==> src/rtl/alu_multiciclo.sv <==
// alu_multiciclo: execution-stage ALU.
// ADD/SUB/AND/OR/SLT/NOP complete in one cycle. MULT (shift-add) and DIV
// (restoring) iterate one bit per cycle over WIDTH cycles behind a
// start/busy/done handshake. The LO word or quotient goes to result. The HI
// word or remainder goes to hi.
// Ports:
//   clk, rst            - clock, synchronous active-high reset
//   start, aluF, A, B   - operation request, sampled only in IDLE
//   result, hi          - registered LO/HI outputs
//   zero                - combinational, result == 0
//   busy, done          - iteration in progress / one-cycle completion pulse
//   div_by_zero         - registered, set by DIV with B == 0
module alu_multiciclo #(
  parameter int WIDTH = 32
) (
  input  logic             clk,
  input  logic             rst,
  input  logic             start,
  input  logic [2:0]       aluF,
  input  logic [WIDTH-1:0] A,
  input  logic [WIDTH-1:0] B,
  output logic [WIDTH-1:0] result,
  output logic [WIDTH-1:0] hi,
  output logic             zero,
  output logic             busy,
  output logic             done,
  output logic             div_by_zero
);

  localparam int CW = (WIDTH > 2) ? $clog2(WIDTH) : 1;
  localparam logic [CW-1:0] CNT_ONE  = CW'(1);
  localparam logic [CW-1:0] CNT_LAST = CW'(WIDTH - 1);

  localparam logic [2:0] OP_ADD  = 3'b000;
  localparam logic [2:0] OP_SUB  = 3'b001;
  localparam logic [2:0] OP_AND  = 3'b010;
  localparam logic [2:0] OP_OR   = 3'b011;
  localparam logic [2:0] OP_SLT  = 3'b100;
  localparam logic [2:0] OP_MULT = 3'b101;
  localparam logic [2:0] OP_DIV  = 3'b110;
  localparam logic [2:0] OP_NOP  = 3'b111;

  typedef enum logic [1:0] {
    IDLE = 2'd0,
    MUL  = 2'd1,
    DIV  = 2'd2
  } state_t;

  state_t           state_r, state_s;
  logic [CW-1:0]    cnt_r, cnt_s;
  // opd_r: multiplicand for MULT, divisor for DIV.
  // acc_r: running HI / partial remainder.
  // lo_r : multiplier shifting out / dividend shifting out, quotient shifting in.
  logic [WIDTH-1:0] opd_r, opd_s;
  logic [WIDTH-1:0] acc_r, acc_s;
  logic [WIDTH-1:0] lo_r, lo_s;
  logic [WIDTH-1:0] result_s, hi_s;
  logic             busy_s, done_s, dbz_s;

  logic [WIDTH:0]   mul_sum_s;
  logic [WIDTH:0]   div_trial_s;
  logic [WIDTH-1:0] div_diff_s;
  logic             div_ge_s;

  assign zero = (result == {WIDTH{1'b0}});

  // Datapath step terms and FSM next-state / next-output logic.
  always_comb begin
    state_s  = state_r;
    cnt_s    = cnt_r;
    opd_s    = opd_r;
    acc_s    = acc_r;
    lo_s     = lo_r;
    result_s = result;
    hi_s     = hi;
    busy_s   = busy;
    done_s   = 1'b0;
    dbz_s    = div_by_zero;

    // Shift-add step: add the multiplicand when the current multiplier LSB is
    // set. Keep the carry so the right shift of {sum, lo} is exact.
    mul_sum_s = {1'b0, acc_r} + (lo_r[0] ? {1'b0, opd_r} : {(WIDTH+1){1'b0}});
    // Restoring step: shift the next dividend bit into the partial remainder.
    // trial < 2*divisor, so the WIDTH-bit difference is exact whenever it is
    // used.
    div_trial_s = {acc_r, lo_r[WIDTH-1]};
    div_ge_s    = (div_trial_s >= {1'b0, opd_r});
    div_diff_s  = div_trial_s[WIDTH-1:0] - opd_r;

    case (state_r)
      IDLE: begin
        if (start) begin
          dbz_s = 1'b0;
          case (aluF)
            OP_ADD: begin
              result_s = A + B;
              done_s   = 1'b1;
            end
            OP_SUB: begin
              result_s = A - B;
              done_s   = 1'b1;
            end
            OP_AND: begin
              result_s = A & B;
              done_s   = 1'b1;
            end
            OP_OR: begin
              result_s = A | B;
              done_s   = 1'b1;
            end
            OP_SLT: begin
              result_s = {{(WIDTH-1){1'b0}}, ($signed(A) < $signed(B))};
              done_s   = 1'b1;
            end
            OP_MULT: begin
              opd_s   = A;
              lo_s    = B;
              acc_s   = {WIDTH{1'b0}};
              cnt_s   = {CW{1'b0}};
              busy_s  = 1'b1;
              state_s = MUL;
            end
            OP_DIV: begin
              if (B == {WIDTH{1'b0}}) begin
                result_s = {WIDTH{1'b1}};
                hi_s     = A;
                dbz_s    = 1'b1;
                done_s   = 1'b1;
              end else begin
                opd_s   = B;
                lo_s    = A;
                acc_s   = {WIDTH{1'b0}};
                cnt_s   = {CW{1'b0}};
                busy_s  = 1'b1;
                state_s = DIV;
              end
            end
            OP_NOP: begin
              done_s = 1'b1;
            end
            default: begin
              done_s = 1'b0;
            end
          endcase
        end else begin
          done_s = 1'b0;
        end
      end
      MUL: begin
        acc_s = mul_sum_s[WIDTH:1];
        lo_s  = {mul_sum_s[0], lo_r[WIDTH-1:1]};
        if (cnt_r == CNT_LAST) begin
          result_s = lo_s;
          hi_s     = acc_s;
          busy_s   = 1'b0;
          done_s   = 1'b1;
          state_s  = IDLE;
        end else begin
          cnt_s = cnt_r + CNT_ONE;
        end
      end
      DIV: begin
        if (div_ge_s) begin
          acc_s = div_diff_s;
        end else begin
          acc_s = div_trial_s[WIDTH-1:0];
        end
        lo_s = {lo_r[WIDTH-2:0], div_ge_s};
        if (cnt_r == CNT_LAST) begin
          result_s = lo_s;
          hi_s     = acc_s;
          busy_s   = 1'b0;
          done_s   = 1'b1;
          state_s  = IDLE;
        end else begin
          cnt_s = cnt_r + CNT_ONE;
        end
      end
      default: begin
        state_s = IDLE;
        busy_s  = 1'b0;
      end
    endcase
  end

  // State and output registers with synchronous reset.
  always_ff @(posedge clk) begin
    if (rst) begin
      state_r     <= IDLE;
      cnt_r       <= {CW{1'b0}};
      opd_r       <= {WIDTH{1'b0}};
      acc_r       <= {WIDTH{1'b0}};
      lo_r        <= {WIDTH{1'b0}};
      result      <= {WIDTH{1'b0}};
      hi          <= {WIDTH{1'b0}};
      busy        <= 1'b0;
      done        <= 1'b0;
      div_by_zero <= 1'b0;
    end else begin
      state_r     <= state_s;
      cnt_r       <= cnt_s;
      opd_r       <= opd_s;
      acc_r       <= acc_s;
      lo_r        <= lo_s;
      result      <= result_s;
      hi          <= hi_s;
      busy        <= busy_s;
      done        <= done_s;
      div_by_zero <= dbz_s;
    end
  end

endmodule

==> config.mk <==
export PLATFORM = ihp-sg13g2
export DESIGN_NAME = alu_multiciclo
export DESIGN_NICKNAME = d
export VERILOG_FILES = /design/src/rtl/alu_multiciclo.sv
export SDC_FILE = /design/constraint.sdc
export NUM_CORES = 1
export LEC_CHECK = 0
export ABC_AREA = 1
export BUFFER_PORTS_ARGS = -buffer_cell sg13g2_buf_2
export CAP_MARGIN = 20
export CORE_MARGIN = 22
export CORE_UTILIZATION = 30
export DETAILED_ROUTE_END_ITERATION = 8
export PLACE_DENSITY = 0.49
export SLEW_MARGIN = 20
export SYNTH_ARGS = -nofsm -noshare
export SYNTH_HDL_FRONTEND = slang
export SYNTH_SLANG_ARGS = --single-unit
==> constraint.sdc <==
create_clock -name clk -period 2.5 [get_ports clk]
set_input_delay 0.125 -clock clk [delete_from_list [all_inputs] [get_ports clk]]
set_output_delay 0.125 -clock clk [all_outputs]
set_load 0.01 [all_outputs]
==> flow_summary.yaml, run 1 <==
global_routing:
  groute.layer.metal2.usage_pct: 21.1
  grtUsageTotal_pct: 9.78
  grt-busiest-layer: "Metal2"
  number_of_global_route_vias_before_repair: 20000
  number_of_antenna_violations_at_the_first_check_in_global_routing: 0
  grt_overflow: 0
  metal4_usage_pct: 0.878
  grt_pass1_wl_mm: 141
  use_metal3_pct: 17.4
  pin_count_of_the_biggest_net_entering_global_routing: 17
floorplanning:
  well_tap_count: 0
  core-area_sq_um: 96600
  fp.dieH_microns: 356
  std_cell_rows: 82
  die_w_microns: 356
  floorplan.initialDensity_pct: 30.2
  pin_count: 138
  die_area_sq_um: 127000
setup_path:
  cp.required_ps: 2670
  critical_path.startpoint_type: "register"
  slowest_delay_ps: 230
  worst-setup-path-type: "reg2reg"
  critPathCaptureType: "register"
  timing.critical_path.fanout_max: 4
  worst-endpoint-arrival_ps: 3430
  cpMostUsedCell: "sg13g2_buf_1"
  critical-path-slowest-cell: "sg13g2_dfrbpq_1"
clocking:
  cts_max_path_buffers: 3
  clkLatencyLatePin_ps: 320
  cts_tree: "done"
  clkSinkCount: 170
  clock_tree.root_cell: "sg13g2_buf_16"
  cts-buffers-inserted: 49
  htreeDepth: 5
  clk_transition_reported_paths_ps: 20
synth:
  synth_top_area_cell: "sg13g2_dfrbpq_1"
  synth_top_cells_by_area: "sg13g2_dfrbpq_1 (29%), sg13g2_a21oi_1 (14%), sg13g2_nand2_1 (7.7%), sg13g2_nor2_1 (6.1%), sg13g2_o21ai_1 (5.8%)"
  ys_seq_area_share_pct: 28.5
  yosys_register_bits: 170
  synth_ff_type: "sg13g2_dfrbpq_1"
  synthesis.area_per_instance_sq_um: 11.8
  synth-warning-count: 1
  netlist-cell-type-count: 36
  synth_top_cell_area_share_pct: 28.5
  postSynthCellCount: 2467
  post_synth_instance_area_sq_um: 29200
sta:
  number_of_endpoints_failing_setup_at_the_final_stage: 80
  final-hold-violation-count: 0
  grt_setup_unrepaired: "yes"
  whs_ps: 78.0
  final_max_slew_viol_count: 0
  min_period_over_period_pct: 130
  layout_setup_ws_ps: -761
  drv_fanout: 1
  slew_at_the_pin_closest_to_its_max_slew_limit_ps: 418
  slew_headroom_pct: 83.3
  layout_min_cycle_time_ps: 3260
  finalClockSkew_ps: 22.7
  tns_ps: -38540
  fmax_mhz: 307
placement:
  place.port_buffers: 137
  post-place-ws_ps: -650
  placement.cell_area_sq_um: 33000
  place.gp.congestion: 0.539
  post-dp-hpwl_mm: 72.5
drt:
  average_vias_per_placed_instance: 5.63
  route.detailed.drc: 0
  routed_wl_mm: 96.4
  route.detailed.wl_per_inst_microns: 26.8
  drt_pass1_iterations: 4
  antenna_violating_nets_left: 0
  route.vias.total: 20300
  drt_first_iter_violations: 1216
power_and_ir_drop:
  cellLeakagePower_nw: 3740
  power.density_nw_per_um2: 311
  post-layout-total-power_mw: 12.4
  ir_worst_vdd_mv: 13.0
finish:
  syn_to_final_growth_pct: 36.2
  nets: 3664
  finalInstanceArea_sq_um: 39800
  drive_above_1_share_pct: 15.2
  number_of_antenna_diodes: 0
min_path:
  min_path_type: "in2reg"
job:
  max_cap_violations: 0
run_status:
  failed_checks: "max-fanout violations, negative setup slack"
  status: "finished, violations left"
-- cell usage in the layout, fill, tap and decap left out, types with 2 or more instances in the layout --
cell type and instances:
sg13g2_buf_4 6, sg13g2_a21oi_1 366, sg13g2_nor2_2 26, sg13g2_nand3b_1 20
sg13g2_inv_8 2, sg13g2_o21ai_1 187, sg13g2_xnor2_1 36, sg13g2_nand2_2 137
sg13g2_nor2b_1 53, sg13g2_tiehi 170, sg13g2_nor2_1 225, sg13g2_nand3_1 119
sg13g2_buf_16 61, sg13g2_a21oi_2 76, sg13g2_dlygate4sd3_1 12, sg13g2_a221oi_1 13
sg13g2_dfrbpq_1 166, sg13g2_xor2_1 11, sg13g2_nor2b_2 13, sg13g2_nand2b_1 54
sg13g2_a22oi_1 107, sg13g2_buf_2 167, sg13g2_and2_1 6, sg13g2_inv_2 24
sg13g2_nor3_2 3, sg13g2_buf_1 905, sg13g2_and3_1 5, sg13g2_buf_8 15
sg13g2_nor3_1 34, sg13g2_nor4_1 16, sg13g2_nand2b_2 9, sg13g2_dfrbpq_2 4
sg13g2_nand2_1 284, sg13g2_inv_1 244, sg13g2_nand4_1 9, sg13g2_a21o_1 11
sg13g2_inv_4 5
-- timing repair --
action,CTS,global route
endpoints found under the hold margin,2,6
gates resized for setup,62,125
setup endpoints to repair,78,84
setup buffers,433,133
pin swaps,50,84
hold buffers,2,10
-- cell usage after synthesis, types with 14 or more instances --
cell type / n
sg13g2_nand3_1: 119
sg13g2_inv_1: 240
sg13g2_nor2b_1: 63
sg13g2_inv_2: 21
sg13g2_nand3b_1: 20
sg13g2_nor4_1: 16
sg13g2_nor3_1: 36
sg13g2_nand2_1: 310
sg13g2_a22oi_1: 107
sg13g2_xnor2_1: 36
sg13g2_a21oi_1: 435
sg13g2_nor2_1: 245
sg13g2_buf_1: 119
sg13g2_nand2_2: 111
sg13g2_dfrbpq_1: 170
sg13g2_nand2b_1: 56
sg13g2_buf_2: 14
sg13g2_buf_8: 53
sg13g2_o21ai_1: 187
-- final timing paths --
path | start | end | slack (ps) | cells past startpoint
setup / recovery | opd_r[3] | hi[4] | -760 | 38
hold reg to reg | cnt_r[1] | cnt_r[1] | 280 | 2
setup reg to reg | opd_r[3] | hi[4] | -760 | 38
hold / removal | B[8] | opd_r[8] | 80 | 3
-- kinds of logic (layout without fill, tap and decap cells) --
group | count (synthesis) | count (layout) | synth area share (%)
buffers and inverters | 475 | 1441 | 14.9
DFF | 170 | 170 | 28.5
other | 1 | 170 | 0.0249
xor gates and xnor gates | 47 | 47 | 2.34
and+or+nand+nor | 1014 | 1014 | 29.5
AOI/OAI and AO/OA | 760 | 760 | 24.8
-- area by class of cell --
class                   instances  area, sq um
clock buffers                  49         2220
clock inverters                10         54.4
fillers                      6378        56800
inverters                     265         1540
multi-input cells            1821        17100
flip-flops and latches        170         8340
tie cells                     170         1230
repair buffers               1117         9260
-- power breakdown --
part,internal [mW],switching [mW],total (mW)
combinational,1.86,2.27,4.13
sequential,4.06,0.154,4.21
clock,2.85,1.17,4.03
-- worst max-delay path: cells and delay by family (launching register included) --
kind | cells | cell delay (ps)
buf+inv | 30 | 2100
simple gates | 5 | 480
flops | 1 | 230
compound gates | 2 | 210
xor+xnor | 1 | 80
-- layer usage --
| layer | vias to the layer above | routed length, microns |
|---|---|---|
| Metal1 | 10400 | - |
| Metal2 | 9098 | 43600 |
| Metal3 | 763 | 47000 |
| Metal4 | 8 | 5640 |
| Metal5 | - | 130 |
-- through the flow --
stage / instances / utilization, %
global placement: 3094 / 34.1
finish: 3602 / 41.2
global route: 3602 / 41.2
floorplan: 2636 / -
CTS: 3565 / 40.0
detailed placement: 3094 / 34.1
-- registers in the layout (all words and copies together), names as in the netlist --
register and flops:
div_by_zero 1, acc_r 32, cnt_r 5, state_r 2, done 1, opd_r 32
lo_r 32, hi 32, busy 1, result 32
Power figures use the tool's default switching activity.
==> run 2: changes to the inputs <==
--- a/config.mk
+++ b/config.mk
@@ -12,6 +12,7 @@
 export CORE_UTILIZATION = 30
 export DETAILED_ROUTE_END_ITERATION = 8
 export PLACE_DENSITY = 0.49
+export RECOVER_POWER = 25
 export SLEW_MARGIN = 20
 export SYNTH_ARGS = -nofsm -noshare
 export SYNTH_HDL_FRONTEND = slang
==> run 2 against run 1 <==
The flow still finishes with violations (max-fanout violations, negative setup slack). Die area stayed put. Wire length barely moved. Final area is 0.18% lower. Clock skew hardly changed. Critical path depth unchanged. Sequential power is essentially flat. Hold slack better by 5.3 ps. Largest power group unchanged. Global-route usage did not move. Via count about the same. Fmax increased by 0.37%. Non-clock buffer count unchanged.
==> flow_summary.yaml, run 2 (same netlist as run 1, synthesis figures left out) <==
floorplanning:
  die_w_microns: 356
  die_area_sq_um: 127000
  core-area_sq_um: 96600
  pin_count: 138
  std_cell_rows: 82
  well_tap_count: 0
  floorplan.initialDensity_pct: 30.2
  fp.dieH_microns: 356
global_routing:
  pin_count_of_the_biggest_net_entering_global_routing: 17
  number_of_global_route_vias_before_repair: 20000
  grt_pass1_wl_mm: 141
  grt_overflow: 0
  number_of_antenna_violations_at_the_first_check_in_global_routing: 0
  grtUsageTotal_pct: 9.78
sta:
  layout_min_cycle_time_ps: 3250
  layout_setup_ws_ps: -749
  tns_ps: -38580
  final-hold-violation-count: 0
  finalClockSkew_ps: 22.4
  drv_fanout: 1
  min_period_over_period_pct: 130
  slew_headroom_pct: 83.5
  fmax_mhz: 308
  slew_at_the_pin_closest_to_its_max_slew_limit_ps: 413
  grt_setup_unrepaired: "yes"
  final_max_slew_viol_count: 0
  number_of_endpoints_failing_setup_at_the_final_stage: 80
drt:
  routed_wl_mm: 96.4
  antenna_violating_nets_left: 0
  drt_pass1_iterations: 5
  average_vias_per_placed_instance: 5.63
  routed-wl-metal4_mm: 5.36
  drt_first_iter_violations: 1153
  wirelength_metal2_mm: 43.8
  route.detailed.wl_per_inst_microns: 26.8
  wl_metal3_mm: 47.2
  route.vias.total: 20300
  route.detailed.drc: 0
setup_path:
  critPathCaptureType: "register"
  path_buf_inv: 30
  cp.required_ps: 2670
  worst-endpoint-arrival_ps: 3420
  critical_path.reg2reg.endpoint: "hi[4]"
  critical_path.startpoint_type: "register"
  slowest_delay_ps: 230
  crit-reg2reg-launch: "opd_r[3]"
  timing.critical_path.fanout_max: 4
  timing.critical_path.max_delay_family: "buffers and inverters"
  worst-r2r-cell-count: 38
  ff2ff_setup_slack_ps: -750
  worst-setup-path-type: "reg2reg"
  critical-path-slowest-cell: "sg13g2_dfrbpq_1"
  cpMostUsedCell: "sg13g2_buf_1"
power_and_ir_drop:
  cellLeakagePower_nw: 3740
  ir_worst_vdd_mv: 13.0
  power.density_nw_per_um2: 311
min_path:
  hold_end: "opd_r[14]"
  min_delay_path_depth: 3
  min_path_type: "in2reg"
  hold_path_startpoint: "B[14]"
finish:
  commonest_cells_after_routing_fill_and_taps_aside: "sg13g2_buf_1 (944), sg13g2_a21oi_1 (366), sg13g2_nand2_1 (284), sg13g2_inv_1 (244), sg13g2_nor2_1 (225)"
  layout.cells.non_filler: 3602
  drive_above_1_share_pct: 14.1
  number_of_antenna_diodes: 0
  finalInstanceArea_sq_um: 39700
  fillers: 6387
  syn_to_final_growth_pct: 36.0
  final_common_cell: "sg13g2_buf_1"
  register_area_sq_um: 8340
  nets: 3664
  multiInputGateArea_sq_um: 17100
placement:
  place.gp.congestion: 0.539
  placement.cell_area_sq_um: 33000
  placed_cells_incl_taps: 3094
  place.port_buffers: 137
  post-dp-hpwl_mm: 72.5
clocking:
  clkSinkCount: 170
  cts_tree: "done"
  clkLatencyLatePin_ps: 320
  cts_max_path_buffers: 3
  clock_tree.root_cell: "sg13g2_buf_16"
  htreeDepth: 5
  cts-buffers-inserted: 49
  clk_transition_reported_paths_ps: 20
run_status:
  status: "finished, violations left"
  failed_checks: "max-fanout violations, negative setup slack"
job:
  max_cap_violations: 0
==> run 2: cell count changes in the layout (fill, tap and decap cells not counted) <==
cell          before  now
sg13g2_buf_1     905  944
sg13g2_buf_2     167  128
==> run 2: final cells by class <==
cell class / count / area share, %
Inverter: 265 / 3.88
Multi-Input combinational cell: 1821 / 43.1
Timing Repair Buffer: 1117 / 23.2
Sequential cell: 170 / 21.0
Clock buffer: 49 / 5.60
Clock inverter: 10 / 0.137
Tie cell: 170 / 3.11
==> run 2: how the worst max path moves through the flow <==
stage,endpoint,cells after the start,startpoint
6_report,hi[4],38,opd_r[3]
5_1_grt,hi[4],38,opd_r[3]
4_1_cts,hi[12],38,lo_r[31]
3_5_place_dp,result[24],34,B[1]
3_3_place_gp,result[24],33,A[1]
2_1_floorplan,hi[30],39,opd_r[2]
==> run 2: stage by stage <==
step	setup slack [ps]	hold slack [ps]	power [mW]	utilization (%)
CTS	-401	8.72	12.0	40.0
floorplan	-119	239	6.15	-
finish	-749	83.3	12.4	41.1
global placement	-673	274	7.08	34.1
detailed placement	-650	276	7.11	34.1
global route	-964	2.23	13.0	41.1
==> run 2: what timing repair did <==
| action | 4_1_cts | 5_1_grt |
|---|---|---|
| endpoints found under the hold margin | 2 | 6 |
| resized for setup | 62 | 125 |
| endpoints found under the setup margin | 78 | 84 |
| cloned | 0 | 0 |
| setup buffers | 433 | 133 |
| pin swaps | 50 | 84 |
| hold buffers | 2 | 10 |
==> run 2: metal layers <==
layer,vias to the layer above,GRT usage (%),part of all wire (%)
Metal5,-,0,0.046
Metal4,14,0.878,5.6
Metal3,747,17.4,49
Metal2,9116,21.1,45
Metal1,10400,-,-
==> run 2: worst register-to-register path, delay by kind of cell (launching register included) <==
family | cells | stage delay (ps)
flip-flops | 1 | 230
buffers and inverters | 30 | 2090
XOR/XNOR | 1 | 80
AO/OA/AOI/OAI | 2 | 210
AND/OR/NAND/NOR | 5 | 480
==> run 2: where the power goes <==
part,switching (mW),internal [mW]
combinational,2.28,1.85
sequential,0.154,4.06
clock,1.17,2.85
total,3.60,8.76
==> run 3: changes to the inputs <==
--- a/config.mk
+++ b/config.mk
@@ -5,13 +5,12 @@
 export SDC_FILE = /design/constraint.sdc
 export NUM_CORES = 1
 export LEC_CHECK = 0
-export ABC_AREA = 1
 export BUFFER_PORTS_ARGS = -buffer_cell sg13g2_buf_2
 export CAP_MARGIN = 20
 export CORE_MARGIN = 22
 export CORE_UTILIZATION = 30
 export DETAILED_ROUTE_END_ITERATION = 8
-export PLACE_DENSITY = 0.49
+export PLACE_DENSITY_LB_ADDON = 0.25
 export RECOVER_POWER = 25
 export SLEW_MARGIN = 20
 export SYNTH_ARGS = -nofsm -noshare
==> run 3 against run 2 <==
The run still ends with max-fanout violations, negative setup slack unresolved. First-iteration DRC count up 19%. Worst setup slack better by 410 ps. Fmax up 15%. Core utilization down 4.3 points. Clock skew down 4.5 ps. Combinational power down 44%. Synthesized cell count up 23%. Sequential share of layout area down 1.9 points. Area after synthesis up 23%. Critical path type unchanged. Largest cell class unchanged. Largest power group is now clock.
==> flow_summary.yaml, run 3 <==
run_status:
  status: "finished, violations left"
  failed_checks: "max-fanout violations, negative setup slack"
setup_path:
  critical_path.startpoint_type: "register"
  instance_count_on_the_critical_path: 19
  worst-r2r-cell-count: 19
  critPathCaptureType: "register"
  critPathLaunch: "acc_r[1]"
  worst-setup-path-type: "reg2reg"
  worst-endpoint-arrival_ps: 3030
  path_buf_inv: 4
  timing.critical_path.cells: "buf_1 -> a221oi_1 -> or4_1 -> nand4_1 -> a21oi_2 -> a221oi_1 -> nor4_2 -> a221oi_1 -> buf_2 -> nor3_2 -> nor3_2 -> o21ai_1 -> and4_2 -> buf_8 -> buf_1 -> nor4_2 -> xor2_1 -> a221oi_1 -> a21oi_1"
  timing.critical_path.max_delay_family: "compound AO/OA/AOI/OAI gates"
  crit-reg2reg-launch: "acc_r[1]"
  critical-path-slowest-cell: "sg13g2_and4_2"
  timing.critical_path.fanout_max: 7
  cp.required_ps: 2690
  slowest_delay_ps: 250
  cpMostUsedCell: "sg13g2_a221oi_1"
synth:
  synth.most_common_cell: "sg13g2_o21ai_1"
  netlist-cell-type-count: 44
  ys_seq_area_share_pct: 23.2
  synth_ff_type: "sg13g2_dfrbpq_1"
  post_synth_instance_area_sq_um: 35900
  yosys_register_bits: 170
  synth_top_area_cell: "sg13g2_dfrbpq_1"
  synth_top_cell_area_share_pct: 23.2
  synthesis.area_per_instance_sq_um: 11.8
  synth_top_cells_by_area: "sg13g2_dfrbpq_1 (23%), sg13g2_o21ai_1 (9.8%), sg13g2_nor2_1 (7.6%), sg13g2_a21oi_1 (7.1%), sg13g2_buf_1 (6.5%)"
  synth-warning-count: 1
  postSynthCellCount: 3037
  synthTopCellsByCount: "sg13g2_o21ai_1 (388), sg13g2_nor2_1 (378), sg13g2_buf_1 (323), sg13g2_nand2_1 (306), sg13g2_a21oi_1 (282)"
drt:
  route.vias.total: 23300
  drt_pass1_iterations: 7
  route.detailed.wl_per_inst_microns: 29.8
  routed_wl_mm: 113
  drt_first_iter_violations: 1375
  antenna_violating_nets_left: 0
  route.detailed.drc: 0
  average_vias_per_placed_instance: 6.14
floorplanning:
  well_tap_count: 0
  pin_count: 138
  std_cell_rows: 91
  die_area_sq_um: 152000
  fp.dieH_microns: 390
  die_w_microns: 390
  floorplan.initialDensity_pct: 30.2
  core-area_sq_um: 119000
sta:
  number_of_endpoints_failing_setup_at_the_final_stage: 66
  fmax_mhz: 353
  grt_setup_unrepaired: "yes"
  slew_headroom_pct: 76.2
  min_period_over_period_pct: 113
  drv_fanout: 1
  final-hold-violation-count: 0
  final_max_slew_viol_count: 0
  finalClockSkew_ps: 17.9
  layout_min_cycle_time_ps: 2840
  layout_setup_ws_ps: -336
  slew_at_the_pin_closest_to_its_max_slew_limit_ps: 596
placement:
  post-place-ws_ps: -365
  post-dp-hpwl_mm: 92.5
  place.gp.congestion: 0.524
  placed_cells_incl_taps: 3660
  place.port_buffers: 137
power_and_ir_drop:
  share_clk_of_total_power_pct: 39.1
  switching_power_mw: 2.64
  switching_share_pct: 25.6
  comb_power_share_pct: 22.6
  power.density_nw_per_um2: 236
  ir_worst_vdd_mv: 40.6
  cellLeakagePower_nw: 4850
  internal-power_mw: 7.68
  power.share.sequential_pct: 38.3
clocking:
  clock_tree.root_cell: "sg13g2_buf_16"
  cts_max_path_buffers: 3
  clkSinkCount: 170
  cts_tree: "done"
  cts-buffers-inserted: 49
  clkLatencyLatePin_ps: 320
  clk_transition_reported_paths_ps: 20
  htreeDepth: 5
global_routing:
  number_of_global_route_vias_before_repair: 23200
  number_of_antenna_violations_at_the_first_check_in_global_routing: 0
  grtUsageTotal_pct: 9.48
  pin_count_of_the_biggest_net_entering_global_routing: 17
  grt_pass1_wl_mm: 166
  grt_overflow: 0
finish:
  nets: 3858
  layout.cells.non_filler: 3796
  multiInputGateArea_sq_um: 23400
  fillers: 8071
  drive_above_1_share_pct: 10.9
  commonest_cells_after_routing_fill_and_taps_aside: "sg13g2_buf_1 (705), sg13g2_o21ai_1 (388), sg13g2_nor2_1 (363), sg13g2_nand2_1 (302), sg13g2_a21oi_1 (258)"
  final_common_cell: "sg13g2_buf_1"
  number_of_antenna_diodes: 0
  register_area_sq_um: 8350
  syn_to_final_growth_pct: 21.9
job:
  max_cap_violations: 0
min_path:
  min_delay_path_depth: 3
  hold_path_startpoint: "A[31]"
  min_path_type: "in2reg"
run 3: stage by stage:
stage / hold WS (ps) / area, sq um / TNS [ps] / power [mW] / util [%]
after floorplan: 273 / 37200 / -12000 / 5.47 / -
after global placement: 290 / 40400 / -18210 / 6.18 / 34.0
after detailed placement: 291 / 40400 / -21740 / 6.18 / 34.0
after CTS: 43.0 / 43300 / -15570 / 10.3 / 36.4
after global routing: 53.1 / 43700 / -25100 / 10.7 / 36.8
final: 125 / 43700 / -15250 / 10.3 / 36.8
run 3: worst register-to-register path, stage by stage (launching register included):
cell and delay (ps):
sg13g2_dfrbpq_2 190, sg13g2_buf_1 90, sg13g2_a221oi_1 210, sg13g2_or4_1 160
sg13g2_nand4_1 180, sg13g2_a21oi_2 120, sg13g2_a221oi_1 130, sg13g2_nor4_2 180
sg13g2_a221oi_1 110, sg13g2_buf_2 110, sg13g2_nor3_2 120, sg13g2_nor3_2 60
sg13g2_o21ai_1 160, sg13g2_and4_2 250, sg13g2_buf_8 120, sg13g2_buf_1 80
sg13g2_nor4_2 40, sg13g2_xor2_1 140, sg13g2_a221oi_1 170, sg13g2_a21oi_1 100
run 3: area by class of cell:
class / instances / share of cell area [%]
multi-input combinational: 2378 / 53.6
sequential: 170 / 19.1
timing repair buffer: 928 / 18.1
clock buffer: 49 / 5.08
tie: 170 / 2.82
inverter: 91 / 1.17
clock inverter: 10 / 0.124
run 3: cell families after synthesis:
family                    synth area share [%]
other                                   0.0202
AOI/OAI and AO/OA                         25.1
xor gates and xnor gates                  6.27
muxes                                     1.72
and+or+nand+nor                           31.4
DFF                                       23.2
buffers and inverters                     12.3
run 3: final timing paths:
path / to / slack (ps)
min reg2reg: cnt_r[4] / 290
min: hi[31] / 120
max: hi[25] / -340
max reg2reg: hi[25] / -340
run 3: power groups by stage:
stage	sequential, mW	combinational (mW)	clock (mW)
6_report	3.95	2.33	4.04
5_1_grt	3.97	2.55	4.22
4_1_cts	3.95	2.24	4.09
3_5_place_dp	3.98	2.20	0
3_3_place_gp	3.98	2.20	0
2_1_floorplan	3.94	1.53	0
run 3: what timing repair did:
action                     CTS  global route
hold buffers                 1             0
gates resized for setup     29            70
pin swaps                   56            86
setup endpoints to repair   66            77
setup buffers               54            29
hold endpoints to repair     1             0
run 3: routing by layer:
layer | vias to the layer above | global-route usage, % | part of all wire (%) | routed length (microns)
Metal5 | - | 0 | 0.063 | 71
Metal4 | 10 | 0.311 | 4.1 | 4640
Metal3 | 720 | 17.2 | 50 | 56000
Metal2 | 10700 | 20.8 | 46 | 52300
Metal1 | 11900 | - | - | -
